==> config.mk <==
export PLATFORM = ihp-sg13g2
export DESIGN_NAME = image_write_pad
export DESIGN_NICKNAME = d
export VERILOG_FILES = /design/src/rtl/image_write_pad.sv
export SDC_FILE = /design/constraint.sdc
export NUM_CORES = 1
export LEC_CHECK = 0
export ABC_AREA = 0
export BUFFER_PORTS_ARGS = -buffer_cell sg13g2_buf_2
export CORE_UTILIZATION = 51
export CTS_BUF_LIST = sg13g2_buf_8
export CTS_CLUSTER_SIZE = 4
export DETAILED_ROUTE_END_ITERATION = 10
export PLACE_DENSITY = 0.79
export SLEW_MARGIN = 20
export SYNTH_ARGS = -nofsm -noshare
export SYNTH_HDL_FRONTEND = slang
export SYNTH_SLANG_ARGS = --single-unit
export TNS_END_PERCENT = 10
==> constraint.sdc <==
create_clock -name clk -period 9.3 [get_ports clk]
set_input_delay 0.465 -clock clk [delete_from_list [all_inputs] [get_ports clk]]
set_output_delay 0.465 -clock clk [all_outputs]
set_load 0.02 [all_outputs]
==> src/rtl/image_write_pad.sv <==
// image_write_pad
//   Writes one frame of pixels into banked memory, surrounding the image with
//   a border of p zero-valued pixels on every side. Config registers are
//   written over a simple strobe bus and copied into shadow registers when a
//   frame starts, so reprogramming during a frame only affects the next one.
//
// Ports
//   clk, rst                 clock (rising edge), async active-high reset
//   cfg_data/addr/valid      config register write bus
//   next / next_rdy          frame start request / ready to start (IDLE)
//   str_img_bus/val/rdy      input pixel stream, valid/ready handshake
//   wr_val/bank/addr/data    registered memory write port
//   frame_done               pulses with the last write of a frame
module image_write_pad #(
  parameter  int CFG_DWIDTH = 32,
  parameter  int CFG_AWIDTH = 5,
  parameter  int DEPTH_NB   = 16,
  parameter  int IMG_WIDTH  = 16,
  parameter  int MEM_AWIDTH = 16,
  parameter  int BANK_NB    = 4,
  localparam int BANK_AW    = (BANK_NB > 1) ? $clog2(BANK_NB) : 1,
  localparam int PIX_W      = IMG_WIDTH * DEPTH_NB
) (
  input  logic                  clk,
  input  logic                  rst,
  input  logic [CFG_DWIDTH-1:0] cfg_data,
  input  logic [CFG_AWIDTH-1:0] cfg_addr,
  input  logic                  cfg_valid,
  input  logic                  next,
  output logic                  next_rdy,
  input  logic [PIX_W-1:0]      str_img_bus,
  input  logic                  str_img_val,
  output logic                  str_img_rdy,
  output logic                  wr_val,
  output logic [BANK_AW-1:0]    wr_bank,
  output logic [MEM_AWIDTH-1:0] wr_addr,
  output logic [PIX_W-1:0]      wr_data,
  output logic                  frame_done
);

  // Position counters must hold 16-bit dimension plus twice the 4-bit pad.
  localparam int CW = 18;

  typedef enum logic {IDLE, RUN} state_t;

  state_t state_q, state_d;

  // Programmable registers
  logic [15:0]            img_wm1_q, img_wm1_d;
  logic [15:0]            img_hm1_q, img_hm1_d;
  logic [MEM_AWIDTH-1:0]  base_q, base_d;
  logic [15:0]            pstep_q, pstep_d;
  logic [15:0]            rstep_q, rstep_d;
  logic [3:0]             pad_q, pad_d;
  logic [BANK_AW-1:0]     bank_q, bank_d;
  logic                   auto_q, auto_d;

  // Frame shadows
  logic [15:0]            sh_wm1_q, sh_wm1_d;
  logic [15:0]            sh_hm1_q, sh_hm1_d;
  logic [15:0]            sh_pstep_q, sh_pstep_d;
  logic [15:0]            sh_rstep_q, sh_rstep_d;
  logic [3:0]             sh_pad_q, sh_pad_d;
  logic [BANK_AW-1:0]     sh_bank_q, sh_bank_d;

  // Raster position and incrementally tracked addresses
  logic [CW-1:0]          row_q, row_d;
  logic [CW-1:0]          col_q, col_d;
  logic [MEM_AWIDTH-1:0]  addr_q, addr_d;
  logic [MEM_AWIDTH-1:0]  row_addr_q, row_addr_d;

  // Output registers
  logic                   wr_val_q, wr_val_d;
  logic [BANK_AW-1:0]     wr_bank_q, wr_bank_d;
  logic [MEM_AWIDTH-1:0]  wr_addr_q, wr_addr_d;
  logic [PIX_W-1:0]       wr_data_q, wr_data_d;
  logic                   frame_done_q, frame_done_d;

  logic [CW-1:0] p_ext, last_col, last_row;
  logic          is_pad, issue, at_eol, at_end;

  always_comb begin
    p_ext    = CW'(sh_pad_q);
    last_col = CW'(sh_wm1_q) + (p_ext << 1);
    last_row = CW'(sh_hm1_q) + (p_ext << 1);
    is_pad   = (row_q < p_ext) || (row_q > CW'(sh_hm1_q) + p_ext) ||
               (col_q < p_ext) || (col_q > CW'(sh_wm1_q) + p_ext);
    // Padding positions issue unconditionally; image positions wait for data.
    issue    = (state_q == RUN) && (is_pad || str_img_val);
    at_eol   = (col_q == last_col);
    at_end   = at_eol && (row_q == last_row);
  end

  assign next_rdy    = (state_q == IDLE);
  assign str_img_rdy = (state_q == RUN) && !is_pad;

  always_comb begin
    state_d      = state_q;
    img_wm1_d    = img_wm1_q;
    img_hm1_d    = img_hm1_q;
    base_d       = base_q;
    pstep_d      = pstep_q;
    rstep_d      = rstep_q;
    pad_d        = pad_q;
    bank_d       = bank_q;
    auto_d       = auto_q;
    sh_wm1_d     = sh_wm1_q;
    sh_hm1_d     = sh_hm1_q;
    sh_pstep_d   = sh_pstep_q;
    sh_rstep_d   = sh_rstep_q;
    sh_pad_d     = sh_pad_q;
    sh_bank_d    = sh_bank_q;
    row_d        = row_q;
    col_d        = col_q;
    addr_d       = addr_q;
    row_addr_d   = row_addr_q;
    wr_val_d     = issue;
    frame_done_d = issue && at_end;
    wr_bank_d    = wr_bank_q;
    wr_addr_d    = wr_addr_q;
    wr_data_d    = wr_data_q;

    if (issue) begin
      wr_addr_d = addr_q;
      wr_data_d = is_pad ? '0 : str_img_bus;
      wr_bank_d = sh_bank_q;
    end

    // Auto bank advance at frame end; an explicit BANK write below wins.
    if (issue && at_end && auto_q) begin
      bank_d = (BANK_NB > 1) ? bank_q + BANK_AW'(1) : '0;
    end

    if (cfg_valid) begin
      case (cfg_addr)
        CFG_AWIDTH'(8):  img_wm1_d = cfg_data[15:0];
        CFG_AWIDTH'(9):  begin
          base_d    = MEM_AWIDTH'(cfg_data[31:16]);
          img_hm1_d = cfg_data[15:0];
        end
        CFG_AWIDTH'(10): begin
          pstep_d = cfg_data[31:16];
          rstep_d = cfg_data[15:0];
        end
        CFG_AWIDTH'(11): pad_d = cfg_data[3:0];
        CFG_AWIDTH'(12): begin
          bank_d = cfg_data[BANK_AW-1:0];
          auto_d = cfg_data[16];
        end
        default: ;
      endcase
    end

    case (state_q)
      IDLE: begin
        // Shadows take the _q values, so a same-cycle cfg write is not seen.
        if (next) begin
          state_d    = RUN;
          sh_wm1_d   = img_wm1_q;
          sh_hm1_d   = img_hm1_q;
          sh_pstep_d = pstep_q;
          sh_rstep_d = rstep_q;
          sh_pad_d   = pad_q;
          sh_bank_d  = bank_q;
          row_d      = '0;
          col_d      = '0;
          addr_d     = base_q;
          row_addr_d = base_q;
        end
      end
      RUN: begin
        if (issue) begin
          if (at_end) begin
            state_d = IDLE;
          end else if (at_eol) begin
            col_d      = '0;
            row_d      = row_q + CW'(1);
            row_addr_d = row_addr_q + MEM_AWIDTH'(sh_rstep_q);
            addr_d     = row_addr_q + MEM_AWIDTH'(sh_rstep_q);
          end else begin
            col_d  = col_q + CW'(1);
            addr_d = addr_q + MEM_AWIDTH'(sh_pstep_q);
          end
        end
      end
      default: state_d = IDLE;
    endcase
  end

  always_ff @(posedge clk or posedge rst) begin
    if (rst) begin
      state_q      <= IDLE;
      img_wm1_q    <= '0;
      img_hm1_q    <= '0;
      base_q       <= '0;
      pstep_q      <= '0;
      rstep_q      <= '0;
      pad_q        <= '0;
      bank_q       <= '0;
      auto_q       <= 1'b0;
      sh_wm1_q     <= '0;
      sh_hm1_q     <= '0;
      sh_pstep_q   <= '0;
      sh_rstep_q   <= '0;
      sh_pad_q     <= '0;
      sh_bank_q    <= '0;
      row_q        <= '0;
      col_q        <= '0;
      addr_q       <= '0;
      row_addr_q   <= '0;
      wr_val_q     <= 1'b0;
      wr_bank_q    <= '0;
      wr_addr_q    <= '0;
      wr_data_q    <= '0;
      frame_done_q <= 1'b0;
    end else begin
      state_q      <= state_d;
      img_wm1_q    <= img_wm1_d;
      img_hm1_q    <= img_hm1_d;
      base_q       <= base_d;
      pstep_q      <= pstep_d;
      rstep_q      <= rstep_d;
      pad_q        <= pad_d;
      bank_q       <= bank_d;
      auto_q       <= auto_d;
      sh_wm1_q     <= sh_wm1_d;
      sh_hm1_q     <= sh_hm1_d;
      sh_pstep_q   <= sh_pstep_d;
      sh_rstep_q   <= sh_rstep_d;
      sh_pad_q     <= sh_pad_d;
      sh_bank_q    <= sh_bank_d;
      row_q        <= row_d;
      col_q        <= col_d;
      addr_q       <= addr_d;
      row_addr_q   <= row_addr_d;
      wr_val_q     <= wr_val_d;
      wr_bank_q    <= wr_bank_d;
      wr_addr_q    <= wr_addr_d;
      wr_data_q    <= wr_data_d;
      frame_done_q <= frame_done_d;
    end
  end

  assign wr_val     = wr_val_q;
  assign wr_bank    = wr_bank_q;
  assign wr_addr    = wr_addr_q;
  assign wr_data    = wr_data_q;
  assign frame_done = frame_done_q;

endmodule

* Yosys cells after proc, flatten, opt, wreduce, memory -nomap -nowiden *
Index checks and enable logic that the tools add are counted.

word-level totals
  output and inout port bits = 278
  bits in registers = 502
  word-level logic and storage cells = 93
  input bits = 298

operators by class
  bitwise gates (word level) = 1
  equal/unequal tests = 11
  mux-type cells = 26
  reductions and logical operators = 18
  $add $sub $neg = 9
  $lt $le $gt $ge = 4

operators by type and width
  operator                                                                 count
  256-bit two-way mux                                                      1
  18-bit two-way mux                                                       7
  16-bit two-way mux                                                       7
  18-bit one-hot mux with 2 select lines                                   2
  16-bit one-hot mux with 2 select lines                                   2
  18-bit by 1-bit adder with 18-bit output, second input constant          2
  18-bit by 17-bit equality test with 1-bit output                         2
  18-bit by 17-bit greater-than comparator with 1-bit output               2
  18-bit by 4-bit less-than comparator with 1-bit output                   2
  16-bit by 4-bit adder with 17-bit output                                 2
  16-bit by 5-bit adder with 17-bit output                                 2
  16-bit adder                                                             2
  5-bit by 4-bit equality test with 1-bit output, second input constant    5
  2-bit AND reduction                                                      6
  2-bit two-way mux                                                        3
  1-bit logical AND                                                        5
  1-bit logical OR                                                         4
  2-bit by 1-bit inequality test with 1-bit output, second input constant  2
  2-bit inequality test, second input constant                             2
  4-bit AND reduction                                                      1
  1-bit two-way mux                                                        3
  3-bit AND reduction                                                      1
  2-bit by 1-bit adder with 2-bit output, second input constant            1
  1-bit one-hot mux with 2 select lines                                    1
  2 further kinds                                                          2

* Longest topological paths before layout *
Gate-level depths: netlist of run 1.

  depth in word-level cells = 12
  gate-level depth with buffers = 22

* Least setup slack after synthesis of run 1 *
No wires, ideal clock.

  path kind = register -> register
  start point = register sh_wm1_q[1]
  end point = register wr_addr_q[7], in the netlist wr_addr[7]
  period minus slack after synthesis = 2586 ps
  data arrival time = 2464 ps
  setup time = 122 ps
  setup slack = 6714 ps
  stages on the path, launching flop included = 21
  data required time = 9178 ps
  cell sequence = dfrbpq_1 buf_16 and3_2 a21o_2 buf_8 a221oi_1 buf_4 buf_16 nor4_2 mux2_1 a22oi_1 nand3_1 nor4_2 a22oi_1 a221oi_1 buf_2 a21o_2 buf_16 buf_16 buf_16 mux2_1

on the way
  longest elaborated chain between the ends = 5

RTL lines
  element                                                     line  RTL
  start: declaration                                          59    logic [15:0] sh_wm1_q, sh_wm1_d;
  start signal: assignment                                    226   sh_wm1_q <= sh_wm1_d;
  16-bit by 4-bit adder with 17-bit output                    87    (col_q < p_ext) || (col_q > CW'(sh_wm1_q) + p_ext);
  18-bit by 17-bit greater-than comparator with 1-bit output  87
  1-bit logical OR                                            87
  1-bit logical OR                                            89    issue = (state_q == RUN) && (is_pad || str_img_val);
  1-bit logical AND                                           89
  end signal: assignment                                      238   wr_addr_q <= wr_addr_d;
  end: declaration                                            75    logic [MEM_AWIDTH-1:0] wr_addr_q, wr_addr_d;

Every way passes these cells.
A chain may end at the register's enable or synchronous reset.

* Worst setup path in the final report of run 1 *
  start point = register sh_pad_q[0]
  end point = register wr_data_q[190], in the netlist wr_data[190]

on the way
  longest elaborated chain between the ends = 7
  elaborated cells between the ends (all ways) = 12

RTL lines
  element                                                     line  RTL
  start: declaration                                          63    logic [3:0] sh_pad_q, sh_pad_d;
  start signal: assignment                                    230   sh_pad_q <= sh_pad_d;
  16-bit by 4-bit adder with 17-bit output                    86    is_pad = (row_q < p_ext) || (row_q > CW'(sh_hm1_q) + p_ext) ||
  18-bit by 17-bit greater-than comparator with 1-bit output  86
  1-bit logical OR (2 in a row)                               86
  1-bit logical OR (*)                                        87
  1-bit logical OR                                            89
  1-bit logical AND                                           89
  end signal: assignment                                      239   wr_data_q <= wr_data_d;
  end: declaration                                            76    logic [PIX_W-1:0] wr_data_q, wr_data_d;

Mark *: on every way between the ends. The rest lies on a longest branch, timed or not.

==> results.py, run 1 <==
metrics = {
    "layout": {
        "antennaDiodeCount": 0,
        "area_growth_pct": 15.51,
        "fill_cells": 4579,
        "largest_register_ff_count": 256,
        "drive_above_1_share": 0.2265,
        "final_nets": 3741,
    },
    "cts": {
        "clk_pin_slew_ns": 0.03,
        "post-cts-setup-buffer-count": 0,
        "cts_resized": 0,
        "max-clock-path-buffers": 4,
        "cts_tree": "done",
        "ctsHtreeMaxLevel": 5,
        "cts_buffers": 175,
        "clock_latency_ns": 0.44,
        "cts_hold_buf": 0,
        "cts.sinks": 502,
        "root_buffer": "buf_8",
    },
    "route": {
        "wl_metal4_microns": 8686,
        "wl_metal3_microns": 56350,
        "initialDrtViolationCount": 1619,
        "drt_wl_total_microns": 124600,
        "ant_nets": 0,
        "via_per_inst": 6.697,
        "dr.pass1.iters": 5,
        "num_vias": 23060,
        "metal2_length_microns": 59030,
        "wire_per_inst_microns": 36.18,
        "topRoutingLayerUsed": "Metal5",
        "drc": 0,
    },
    "sta": {
        "fin_tns_setup_ns": 0,
        "drv_fanout": 1,
        "worst_slew_pin_slew_ns": 0.7464,
        "slew_headroom": 0.7023,
        "period_minus_slack_ns": 4.508,
        "period_share": 0.4848,
        "rsz0062_at_grt": "false",
        "holdWs_ns": 0.2082,
        "fin_skew_ns": 0.02555,
        "slew_violations": 0,
        "finalSetupViolCount": 0,
        "hold_violations": 0,
        "fmax_mhz": 221.8,
    },
    "global_route": {
        "grt_use_total": 0.1343,
        "antenna_found_initial": 0,
        "grt_pass1_wl_microns": 178000,
        "grt_max_degree": 17,
        "grt_pass1_vias": 22690,
        "gr-total-overflow": 0,
    },
    "power_and_ir_drop": {
        "p_sw_frac": 0.1992,
        "ir_worst_vdd_v": 0.001690,
        "power_frac_comb": 0.114,
        "power.density_nw_per_um2": 110.7,
        "pwr-share-clk": 0.345,
        "fin_total_pwr_mw": 6.127,
        "sequentialPowerShare": 0.541,
        "p_switching_mw": 1.220,
        "cell_internal_pwr_mw": 4.904,
        "p_leak_nw": 2720,
    },
    "die": {
        "num_tap_cells": 0,
        "die_h_microns": 341.5,
        "core_region_area_sq_um": 92460,
        "start_util": 0.5180,
        "dieArea_sq_um": 116600,
        "num_rows": 80,
        "io_pins": 576,
        "die_w_microns": 341.5,
    },
    "status": {
        "status": "finished with violations",
        "violations": "fanout limit",
    },
    "worst_setup_path": {
        "cp_cell_sequence": "buf_1, a21o_2, a21o_2, a221oi_1, buf_1, nor4_2, mux2_1, a22oi_1, nand3_1, nor4_2, a22oi_1, a221oi_1, a21o_2, buf_1, buf_1, buf_1, buf_1, buf_1, buf_1, buf_1, buf_1, a22oi_1, inv_1",
        "crit_path_max_fanout": 8,
        "worstPathArrival_ns": 4.82,
        "crit_family": "buffers and inverters",
        "crit_path_end_kind": "flip-flop",
        "cp_common_cell": "buf_1",
        "worst-r2r-setup-slack_ns": 4.79,
        "path_buf_inv": 11,
        "cpPeakStageDelay_ns": 0.34,
        "worstPathRequired_ns": 9.61,
        "slowest_stage": "a221oi_1",
        "start_kind": "flip-flop",
        "critPathKind": "flip-flop to flip-flop",
    },
    "placed_design": {
        "gp_congestion": 0.7992,
        "placement.io_buffers": 575,
        "place_hpwl_microns": 99950,
    },
    "synthesis": {
        "synth_mux_area_frac": 0.06972,
        "synth_seq_cells": 502,
        "ys_seq_area_frac": 0.5135,
        "syn_area_sq_um": 47900,
        "syn_inst": 2695,
        "syn_avg_cell_area_sq_um": 17.77,
        "synthSimpleGateAreaFrac": 0.1256,
        "synth_comb_area_leader": "compound AO/OA/AOI/OAI gates",
        "synth_compound_area_frac": 0.1313,
        "synth_xor_area_frac": 0.03789,
        "syn_nets": 2993,
        "yosysUniqueCellTypes": 36,
        "yosysWarnings": 1,
    },
    "hold_path": {
        "hold_path_class": "primary input to flip-flop",
    },
    "flow_run": {
        "drv_cap": 0,
    },
}
==> synth_stat cells, drive strengths merged <==
| cell type | instances | area share |
|---|---|---|
| dfrbpq | 502 | 0.51 |
| inv | 329 | 0.038 |
| a22oi | 290 | 0.066 |
| buf | 288 | 0.084 |
| mux2 | 184 | 0.070 |
| o21ai | 143 | 0.027 |
| nand2 | 142 | 0.022 |
| nor2 | 115 | 0.017 |
| xnor2 | 94 | 0.028 |
| a21oi | 93 | 0.018 |
| nand3 | 75 | 0.014 |
| nand2b | 50 | 0.0095 |
| nor3 | 46 | 0.0092 |
| a21o | 44 | 0.012 |
| and2 | 44 | 0.0083 |
| nand4 | 39 | 0.0089 |
| nor2b | 39 | 0.0074 |
| or2 | 35 | 0.0066 |
| nor4 | 34 | 0.0093 |
| xor2 | 31 | 0.0094 |
| a221oi | 30 | 0.0091 |
| and3 | 20 | 0.0053 |
| nand3b | 12 | 0.0032 |
| and4 | 6 | 0.0018 |
| or3 | 6 | 0.0016 |
| or4 | 4 | 0.0012 |
==> cell families after synthesis <==
| family | count (synthesis) |
|---|---|
| muxes | 184 |
| xor gates and xnor gates | 125 |
| buffers and inverters | 617 |
| and+or+nand+nor | 667 |
| AOI/OAI and AO/OA | 600 |
| DFF | 502 |
==> layer usage <==
| metal | track usage | vias up |
|---|---|---|
| Metal5 | 0.001174 | - |
| Metal4 | 0.009231 | 24 |
| Metal3 | 0.2239 | 1016 |
| Metal2 | 0.3112 | 10980 |
| Metal1 | - | 11050 |
==> final timing paths <==
kind | start | end | depth (start not counted)
min in group asynchronous | rst | wr_data[187] | 2
worst min register to register | pstep_q[4] | sh_pstep_q[4] | 2
worst max-delay path | sh_pad_q[0] | wr_data[190] | 23
worst min-delay path | str_img_bus[119] | wr_data[119] | 3
max in group asynchronous | rst | wr_addr[15] | 11
worst max register to register | sh_pad_q[0] | wr_data[190] | 23
==> per-stage QoR <==
| step | instance area (sq um) | util | worst slack, ns | instances |
|---|---|---|---|---|
| after floorplan | 47900 | - | 0.1966 | 2695 |
| after global placement | 51140 | 0.5531 | 5.064 | 3266 |
| after detailed placement | 51140 | 0.5531 | 4.873 | 3266 |
| after CTS | 55330 | 0.5984 | 4.865 | 3444 |
| after global routing | 55330 | 0.5984 | 4.547 | 3444 |
| final | 55330 | 0.5984 | 4.792 | 3444 |
==> layout by cell type (no fill, tap or decap), drive strengths merged, types with 31 or more instances in the layout <==
cell,instances
nor3,46
a22oi,290
inv,330
and2,44
nand3,75
nand2,142
a21o,44
dfrbpq,502
xnor2,94
a21oi,93
o21ai,143
nand2b,50
nand4,39
xor2,31
nor4,34
nor2b,39
nor2,115
or2,35
mux2,184
buf,1036
==> power groups by stage <==
stage | Combinational, mW | Sequential (mW) | Clock [mW]
global placement | 0.666 | 3.33 | 0
CTS | 0.688 | 3.31 | 2.11
detailed placement | 0.681 | 3.33 | 0
global route | 0.759 | 3.33 | 2.21
finish | 0.697 | 3.31 | 2.12
floorplan | 0.551 | 3.35 | 0
==> worst min-delay path: stages <==
cell and delay, ns:
buf_2 0.06, a22oi_1 0.06, inv_1 0.03
==> area by class of cell <==
type	count	area, sq um	area share
multi-input cells	1576	17470	0.3157
repair buffers	859	7278	0.1315
clock buffers	177	4175	0.07546
clock inverters	1	7.258	0.0001312
flip-flops and latches	502	24590	0.4445
inverters	329	1809	0.03270
No activity file was read; power rests on OpenSTA's default activity.
==> run 2, diff against run 1 <==
--- a/config.mk
+++ b/config.mk
@@ -5,13 +5,13 @@
 export SDC_FILE = /design/constraint.sdc
 export NUM_CORES = 1
 export LEC_CHECK = 0
-export ABC_AREA = 0
+export ABC_AREA = 1
 export BUFFER_PORTS_ARGS = -buffer_cell sg13g2_buf_2
-export CORE_UTILIZATION = 51
+export CORE_UTILIZATION = 56
 export CTS_BUF_LIST = sg13g2_buf_8
 export CTS_CLUSTER_SIZE = 4
 export DETAILED_ROUTE_END_ITERATION = 10
-export PLACE_DENSITY = 0.79
+export PLACE_DENSITY = 0.83
 export SLEW_MARGIN = 20
 export SYNTH_ARGS = -nofsm -noshare
 export SYNTH_HDL_FRONTEND = slang
==> constraint.sdc (replaced) <==
create_clock -name clk -period 4.35 [get_ports clk]
set_input_delay 0.2175 -clock clk [delete_from_list [all_inputs] [get_ports clk]]
set_output_delay 0.2175 -clock clk [all_outputs]
set_load 0.02 [all_outputs]
==> run 2 against run 1 <==
Net effect: the flow still finishes with violations (fanout limit); clock skew increased by 0.0061 ns; area after synthesis shrank 5.0%; combinational power is 140% higher; utilization up 13 points; largest cell class unchanged; highest routed layer unchanged.
==> results.py, run 2 <==
metrics = {
    "route": {
        "num_vias": 27310,
        "ant_nets": 0,
        "metal2_length_microns": 67370,
        "wl_metal3_microns": 59040,
        "dr.pass1.iters": 5,
        "topRoutingLayerUsed": "Metal5",
        "initialDrtViolationCount": 2637,
        "drc": 0,
        "wl_metal4_microns": 25900,
        "via_per_inst": 6.764,
        "wire_per_inst_microns": 38.17,
        "drt_wl_total_microns": 154100,
    },
    "global_route": {
        "grt_use_total": 0.1854,
        "grt_pass1_wl_microns": 211800,
        "antenna_found_initial": 4,
        "grt_pass1_vias": 24860,
        "grt_max_degree": 17,
        "gr-total-overflow": 0,
    },
    "placed_design": {
        "place_hpwl_microns": 92640,
        "gp_congestion": 0.5982,
        "placement.io_buffers": 575,
        "placed_cell_area_sq_um": 50320,
    },
    "worst_setup_path": {
        "crit_path_end_kind": "flip-flop",
        "start_kind": "flip-flop",
        "startpoint": "sh_wm1_q[0]",
        "worstPathArrival_ns": 4.17,
        "worstPathRequired_ns": 4.59,
        "critPathKind": "flip-flop to flip-flop",
        "crit_path_max_fanout": 8,
        "regToRegStartpoint": "sh_wm1_q[0]",
    },
    "sta": {
        "fin_tns_setup_ns": 0,
        "period_share": 0.9038,
        "fin_skew_ns": 0.03169,
        "fmax_mhz": 254.3,
        "slew_headroom": 0.8513,
        "rsz0062_at_grt": "false",
        "worst_slew_pin_slew_ns": 0.3729,
        "finalSetupViolCount": 0,
        "drv_fanout": 1,
        "period_minus_slack_ns": 3.932,
        "slew_violations": 0,
        "hold_violations": 0,
    },
    "cts": {
        "ctsHtreeMaxLevel": 5,
        "clock_latency_ns": 0.43,
        "root_buffer": "buf_8",
        "cts.sinks": 502,
        "max-clock-path-buffers": 4,
        "clk_pin_slew_ns": 0.03,
        "cts_buffers": 175,
        "cts_tree": "done",
    },
    "status": {
        "violations": "fanout limit",
        "status": "finished with violations",
    },
    "hold_path": {
        "hold_path_class": "primary input to flip-flop",
        "min_from": "str_img_bus[230]",
    },
    "power_and_ir_drop": {
        "p_switching_mw": 2.961,
        "sequentialPowerShare": 0.526,
        "power_frac_comb": 0.124,
        "cell_internal_pwr_mw": 10.54,
        "power.density_nw_per_um2": 229.3,
        "ir_worst_vdd_v": 0.005639,
        "p_leak_nw": 1935,
        "pwr-share-clk": 0.350,
        "p_sw_frac": 0.2193,
    },
    "layout": {
        "layout_commonest_cell": "nand2_1",
        "final_nets": 4329,
        "final_util": 0.7297,
        "area_growth_pct": 29.35,
        "largest_register_ff_count": 256,
        "stdcell_area_sq_um": 58880,
        "fill_cells": 3084,
        "drive_above_1_share": 0.2103,
        "multiInputGateArea_sq_um": 16140,
        "mostFrequentLayoutCells": "639 x nand2_1, 579 x buf_2, 502 x dfrbpq_1",
        "regArea_sq_um": 24590,
    },
    "synthesis": {
        "yosysUniqueCellTypes": 34,
        "ys_seq_area_frac": 0.5402,
        "synth_area_leaders": "dfrbpq_1 54%, nand2_1 10%, o21ai_1 8.4%, inv_1 5.5%, nor2_1 2.8%",
        "yosysWarnings": 1,
        "syn_nets": 3237,
        "syn_inst": 2939,
        "synth_top_area_share": 0.5402,
        "syn_area_sq_um": 45520,
        "synth_seq_cells": 502,
        "synthTopCellsByCount": "639 x nand2_1, 502 x dfrbpq_1, 460 x inv_1",
        "ys.flop_type": "dfrbpq_1",
        "synth.most_common_cell": "nand2_1",
        "syn_avg_cell_area_sq_um": 15.49,
        "yosys.area.top_type": "dfrbpq_1",
    },
    "die": {
        "core_region_area_sq_um": 80700,
        "num_tap_cells": 0,
        "dieArea_sq_um": 102500,
        "start_util": 0.5641,
        "num_rows": 75,
        "io_pins": 576,
        "die_h_microns": 320.1,
        "die_w_microns": 320.1,
    },
    "flow_run": {
        "drv_cap": 0,
    },
}
run 2: stage by stage:
step / hold WS [ns] / cells / setup slack [ns] / power (mW)
6_report: 0.04540 / 4038 / 0.4183 / 13.50
5_1_grt: 0.01325 / 4036 / 0.1282 / 13.82
4_1_cts: 0.001256 / 4031 / 0.7361 / 13.16
3_5_place_dp: 0.2800 / 3588 / 0.7693 / 8.547
3_3_place_gp: 0.2762 / 3587 / 0.9255 / 8.504
2_1_floorplan: 0.2658 / 2939 / 1.770 / 8.100
run 2: critical path, cell delays in order (launching register included):
cell and delay (ns):
dfrbpq_1 0.25, nand2_2 0.09, o21ai_1 0.17, nand2_2 0.09
nand2_2 0.05, nand4_1 0.26, nor3_2 0.31, nand4_1 0.27
nand2_2 0.08, nand2_2 0.06, nand2_1 0.04, nand2b_1 0.06
nor2_1 0.11, nand3_1 0.11, nand2b_1 0.06, nor2_2 0.04
nor2b_2 0.04, nand3_1 0.12, nand2_2 0.19, buf_1 0.22
buf_1 0.20, buf_1 0.20, buf_1 0.22, buf_1 0.23
nand2_1 0.15, o21ai_1 0.13
run 2: layout make-up:
class,count,share of cell area
diodes,6,0.0005547
clock buffers,177,0.07090
clock inverters,1,0.0001233
inverters,462,0.04286
multi-input cells,1795,0.2741
flip-flops and latches,502,0.4177
repair buffers,1095,0.1938
run 2: cell families (layout without fill, tap and decap cells):
| kind of cell | Yosys count | count (layout) | share of synthesized area |
|---|---|---|---|
| AND/OR/NAND/NOR | 1103 | 1103 | 0.1932 |
| buffers and inverters | 642 | 1735 | 0.1052 |
| AO/OA/AOI/OAI | 549 | 549 | 0.1122 |
| flip-flops | 502 | 502 | 0.5402 |
| XOR/XNOR | 98 | 98 | 0.03125 |
| multiplexers | 45 | 45 | 0.01794 |
| other | 0 | 6 | 0 |
run 2: power groups by stage:
stage	Clock (mW)	Combinational, mW	Sequential (mW)
6_report	4.73	1.68	7.10
4_1_cts	4.48	1.60	7.09
3_3_place_gp	0	1.38	7.12
2_1_floorplan	0	1.01	7.09
5_1_grt	4.88	1.81	7.13
3_5_place_dp	0	1.42	7.13
run 2: final timing paths:
| path | slack (ns) | depth (start not counted) | endpoint |
|---|---|---|---|
| max | 0.42 | 25 | wr_data[105] |
| min | 0.05 | 3 | wr_data[230] |
| max reg2reg | 0.42 | 25 | wr_data[105] |
| min reg2reg | 0.29 | 2 | pstep_q[4] |
| max in group asynchronous | 2.95 | 7 | wr_data[199] |
| min in group asynchronous | 0.08 | 2 | wr_data[60] |
run 2: layer usage:
metal   vias up  GRT usage
Metal2    12730     0.4440
Metal5        -          0
Metal3     2556     0.2576
Metal4      204    0.06550
Metal1    11830          -
run 2: timing repair:
action,CTS,global route
hold buffers,265,1
hold endpoints to repair,275,1
gates resized for setup,0,0
setup buffers,0,0
==> run 3, diff against run 2 <==
--- a/config.mk
+++ b/config.mk
@@ -7,11 +7,11 @@
 export LEC_CHECK = 0
 export ABC_AREA = 1
 export BUFFER_PORTS_ARGS = -buffer_cell sg13g2_buf_2
-export CORE_UTILIZATION = 56
+export CORE_UTILIZATION = 45
 export CTS_BUF_LIST = sg13g2_buf_8
 export CTS_CLUSTER_SIZE = 4
 export DETAILED_ROUTE_END_ITERATION = 10
-export PLACE_DENSITY = 0.83
+export PLACE_DENSITY = 0.69
 export SLEW_MARGIN = 20
 export SYNTH_ARGS = -nofsm -noshare
 export SYNTH_HDL_FRONTEND = slang
==> run 3 against run 2 <==
Net effect: the flow still finishes with violations (fanout limit); fmax grew 3.9%; critical path depth grew 3; non-clock buffer count is 7 higher; routed wire length shrank 22%; final area rose by 0.23%; power down 1.9%; hold slack got worse by 0.0048 ns; register-to-register slack gained 0.15 ns; sequential share of layout area down 0.094 points; via count decreased by 13%; first-iteration DRC count down 54%; utilization fell by 14 points; highest routed layer unchanged.
==> results.py, run 3 (same netlist as run 2, synthesis figures left out) <==
metrics = {
    "worst_setup_path": {
        "start_kind": "flip-flop",
        "crit_path_end": "row_q[11]",
        "critPathKind": "flip-flop to flip-flop",
        "crit_path_max_fanout": 8,
        "worstPathRequired_ns": 4.65,
        "slowest_stage": "nand3_1",
        "worst-r2r-setup-slack_ns": 0.57,
        "cp_common_cell": "nand2_2",
        "reg2reg_depth": 28,
        "worstPathArrival_ns": 4.08,
        "cpPeakStageDelay_ns": 0.33,
        "regToRegStartpoint": "sh_pad_q[1]",
        "startpoint": "sh_pad_q[1]",
        "crit_path_end_kind": "flip-flop",
        "r2r_end": "row_q[11]",
    },
    "layout": {
        "stdcell_count": 4039,
        "mostFrequentLayoutCells": "639 x nand2_1, 578 x buf_2, 502 x dfrbpq_1",
        "area_growth_pct": 29.64,
        "layout_commonest_cell": "nand2_1",
        "fill_cells": 4996,
        "final_util": 0.5919,
        "largest_register_ff_count": 256,
        "drive_above_1_share": 0.2100,
        "antennaDiodeCount": 0,
        "final_nets": 4336,
    },
    "power_and_ir_drop": {
        "ir_worst_vdd_v": 0.006608,
        "p_leak_nw": 3025,
        "power_frac_comb": 0.121,
        "pwr-share-clk": 0.343,
        "p_switching_mw": 2.695,
        "fin_total_pwr_mw": 13.24,
        "p_sw_frac": 0.2035,
        "sequentialPowerShare": 0.536,
        "cell_internal_pwr_mw": 10.54,
        "power.density_nw_per_um2": 224.3,
    },
    "die": {
        "core_region_area_sq_um": 99690,
        "dieArea_sq_um": 124600,
        "num_rows": 83,
        "num_tap_cells": 0,
        "die_w_microns": 353.1,
        "die_h_microns": 353.1,
        "io_pins": 576,
        "start_util": 0.4566,
    },
    "global_route": {
        "gr-total-overflow": 0,
        "grt_use_total": 0.1229,
        "grt_pass1_wl_microns": 177400,
        "grt_max_degree": 17,
        "antenna_found_initial": 0,
        "grt_pass1_vias": 23680,
    },
    "sta": {
        "slew_headroom": 0.8266,
        "drv_fanout": 1,
        "fin_tns_setup_ns": 0,
        "period_share": 0.8700,
        "fin_skew_ns": 0.02312,
        "slew_violations": 0,
        "finalSetupViolCount": 0,
        "hold_violations": 0,
        "worst_slack_ns": 0.5656,
        "fmax_mhz": 264.2,
        "worst_slew_pin_slew_ns": 0.4349,
        "rsz0062_at_grt": "false",
        "period_minus_slack_ns": 3.784,
    },
    "cts": {
        "max-clock-path-buffers": 4,
        "ctsHtreeMaxLevel": 5,
        "clock_latency_ns": 0.44,
        "cts.sinks": 502,
        "root_buffer": "buf_8",
        "cts_buffers": 175,
        "cts_tree": "done",
        "clk_pin_slew_ns": 0.02,
    },
    "placed_design": {
        "place_ws_ns": 0.6036,
        "place_hpwl_microns": 86900,
        "placement.io_buffers": 575,
        "gp_congestion": 0.6481,
        "dp_cells": 3583,
    },
    "route": {
        "wire_per_inst_microns": 29.83,
        "drt_wl_total_microns": 120500,
        "initialDrtViolationCount": 1226,
        "drc": 0,
        "dr.pass1.iters": 5,
        "via_per_inst": 5.857,
        "ant_nets": 0,
        "num_vias": 23660,
    },
    "status": {
        "violations": "fanout limit",
        "status": "finished with violations",
    },
    "hold_path": {
        "hold_path_class": "primary input to flip-flop",
    },
    "flow_run": {
        "drv_cap": 0,
    },
}
-- run 3: cell count changes in the layout (fill, tap and decap cells not counted), sizes merged --
| cell | change |
|---|---|
| dlygate4sd3 | +12 |
| antennanp | -6 |
| buf | -5 |
-- run 3: how the worst min path moves through the flow --
stage / end / from / slack (ns) / cells after the start
final: rstep_q[11] / cfg_data[11] / 0.04 / 3
after global routing: img_hm1_q[7] / cfg_data[7] / 0.002 / 3
after CTS: rstep_q[11] / cfg_data[11] / 0.004 / 3
after detailed placement: wr_data[241] / wr_data[241] / 0.28 / 2
after global placement: wr_data[251] / wr_data[251] / 0.28 / 2
after floorplan: base_q[3] / base_q[3] / 0.27 / 2
-- run 3: power groups by stage --
stage | Combinational (mW) | Clock, mW | Sequential, mW
after floorplan | 1.01 | 0 | 7.09
after global placement | 1.40 | 0 | 7.13
after detailed placement | 1.41 | 0 | 7.13
after CTS | 1.58 | 4.52 | 7.09
after global routing | 1.77 | 4.76 | 7.13
final | 1.61 | 4.54 | 7.09
-- run 3: area by class of cell --
cell class	instances	area, sq um	area share
clock inverter	1	7.258	0.0001230
multi-input combinational	1795	16140	0.2735
clock buffer	177	4175	0.07075
timing repair buffer	1102	11580	0.1962
sequential	502	24590	0.4167
inverter	462	2524	0.04277
-- run 3: per-layer routing --
| layer | GRT usage | vias to the layer above | wire length, microns | part of all wire |
|---|---|---|---|---|
| Metal1 | - | 11800 | - | - |
| Metal2 | 0.2975 | 11030 | 60470 | 0.50 |
| Metal3 | 0.1943 | 820 | 52850 | 0.44 |
| Metal4 | 0.01052 | 8 | 7077 | 0.059 |
| Metal5 | 0 | - | 79 | 0.00066 |
-- run 3: stage by stage --
stage	area, sq um	hold slack, ns
3_3_place_gp	50290	0.2763
2_1_floorplan	45530	0.2658
5_1_grt	59010	0.001505
3_5_place_dp	50290	0.2797
4_1_cts	58980	0.004305
6_report	59010	0.04057
-- run 3: repair_timing --
item | CTS | global route
hold endpoints to repair | 292 | 4
setup buffers | 0 | 0
gates resized for setup | 0 | 0
hold buffers | 276 | 2
-- run 3: critical path: cells and delay by family (launching register included) --
kind	cells	cell delay [ns]
AO/OA/AOI/OAI	2	0.20
flip-flops	1	0.21
AND/OR/NAND/NOR	21	2.44
buffers and inverters	5	0.82
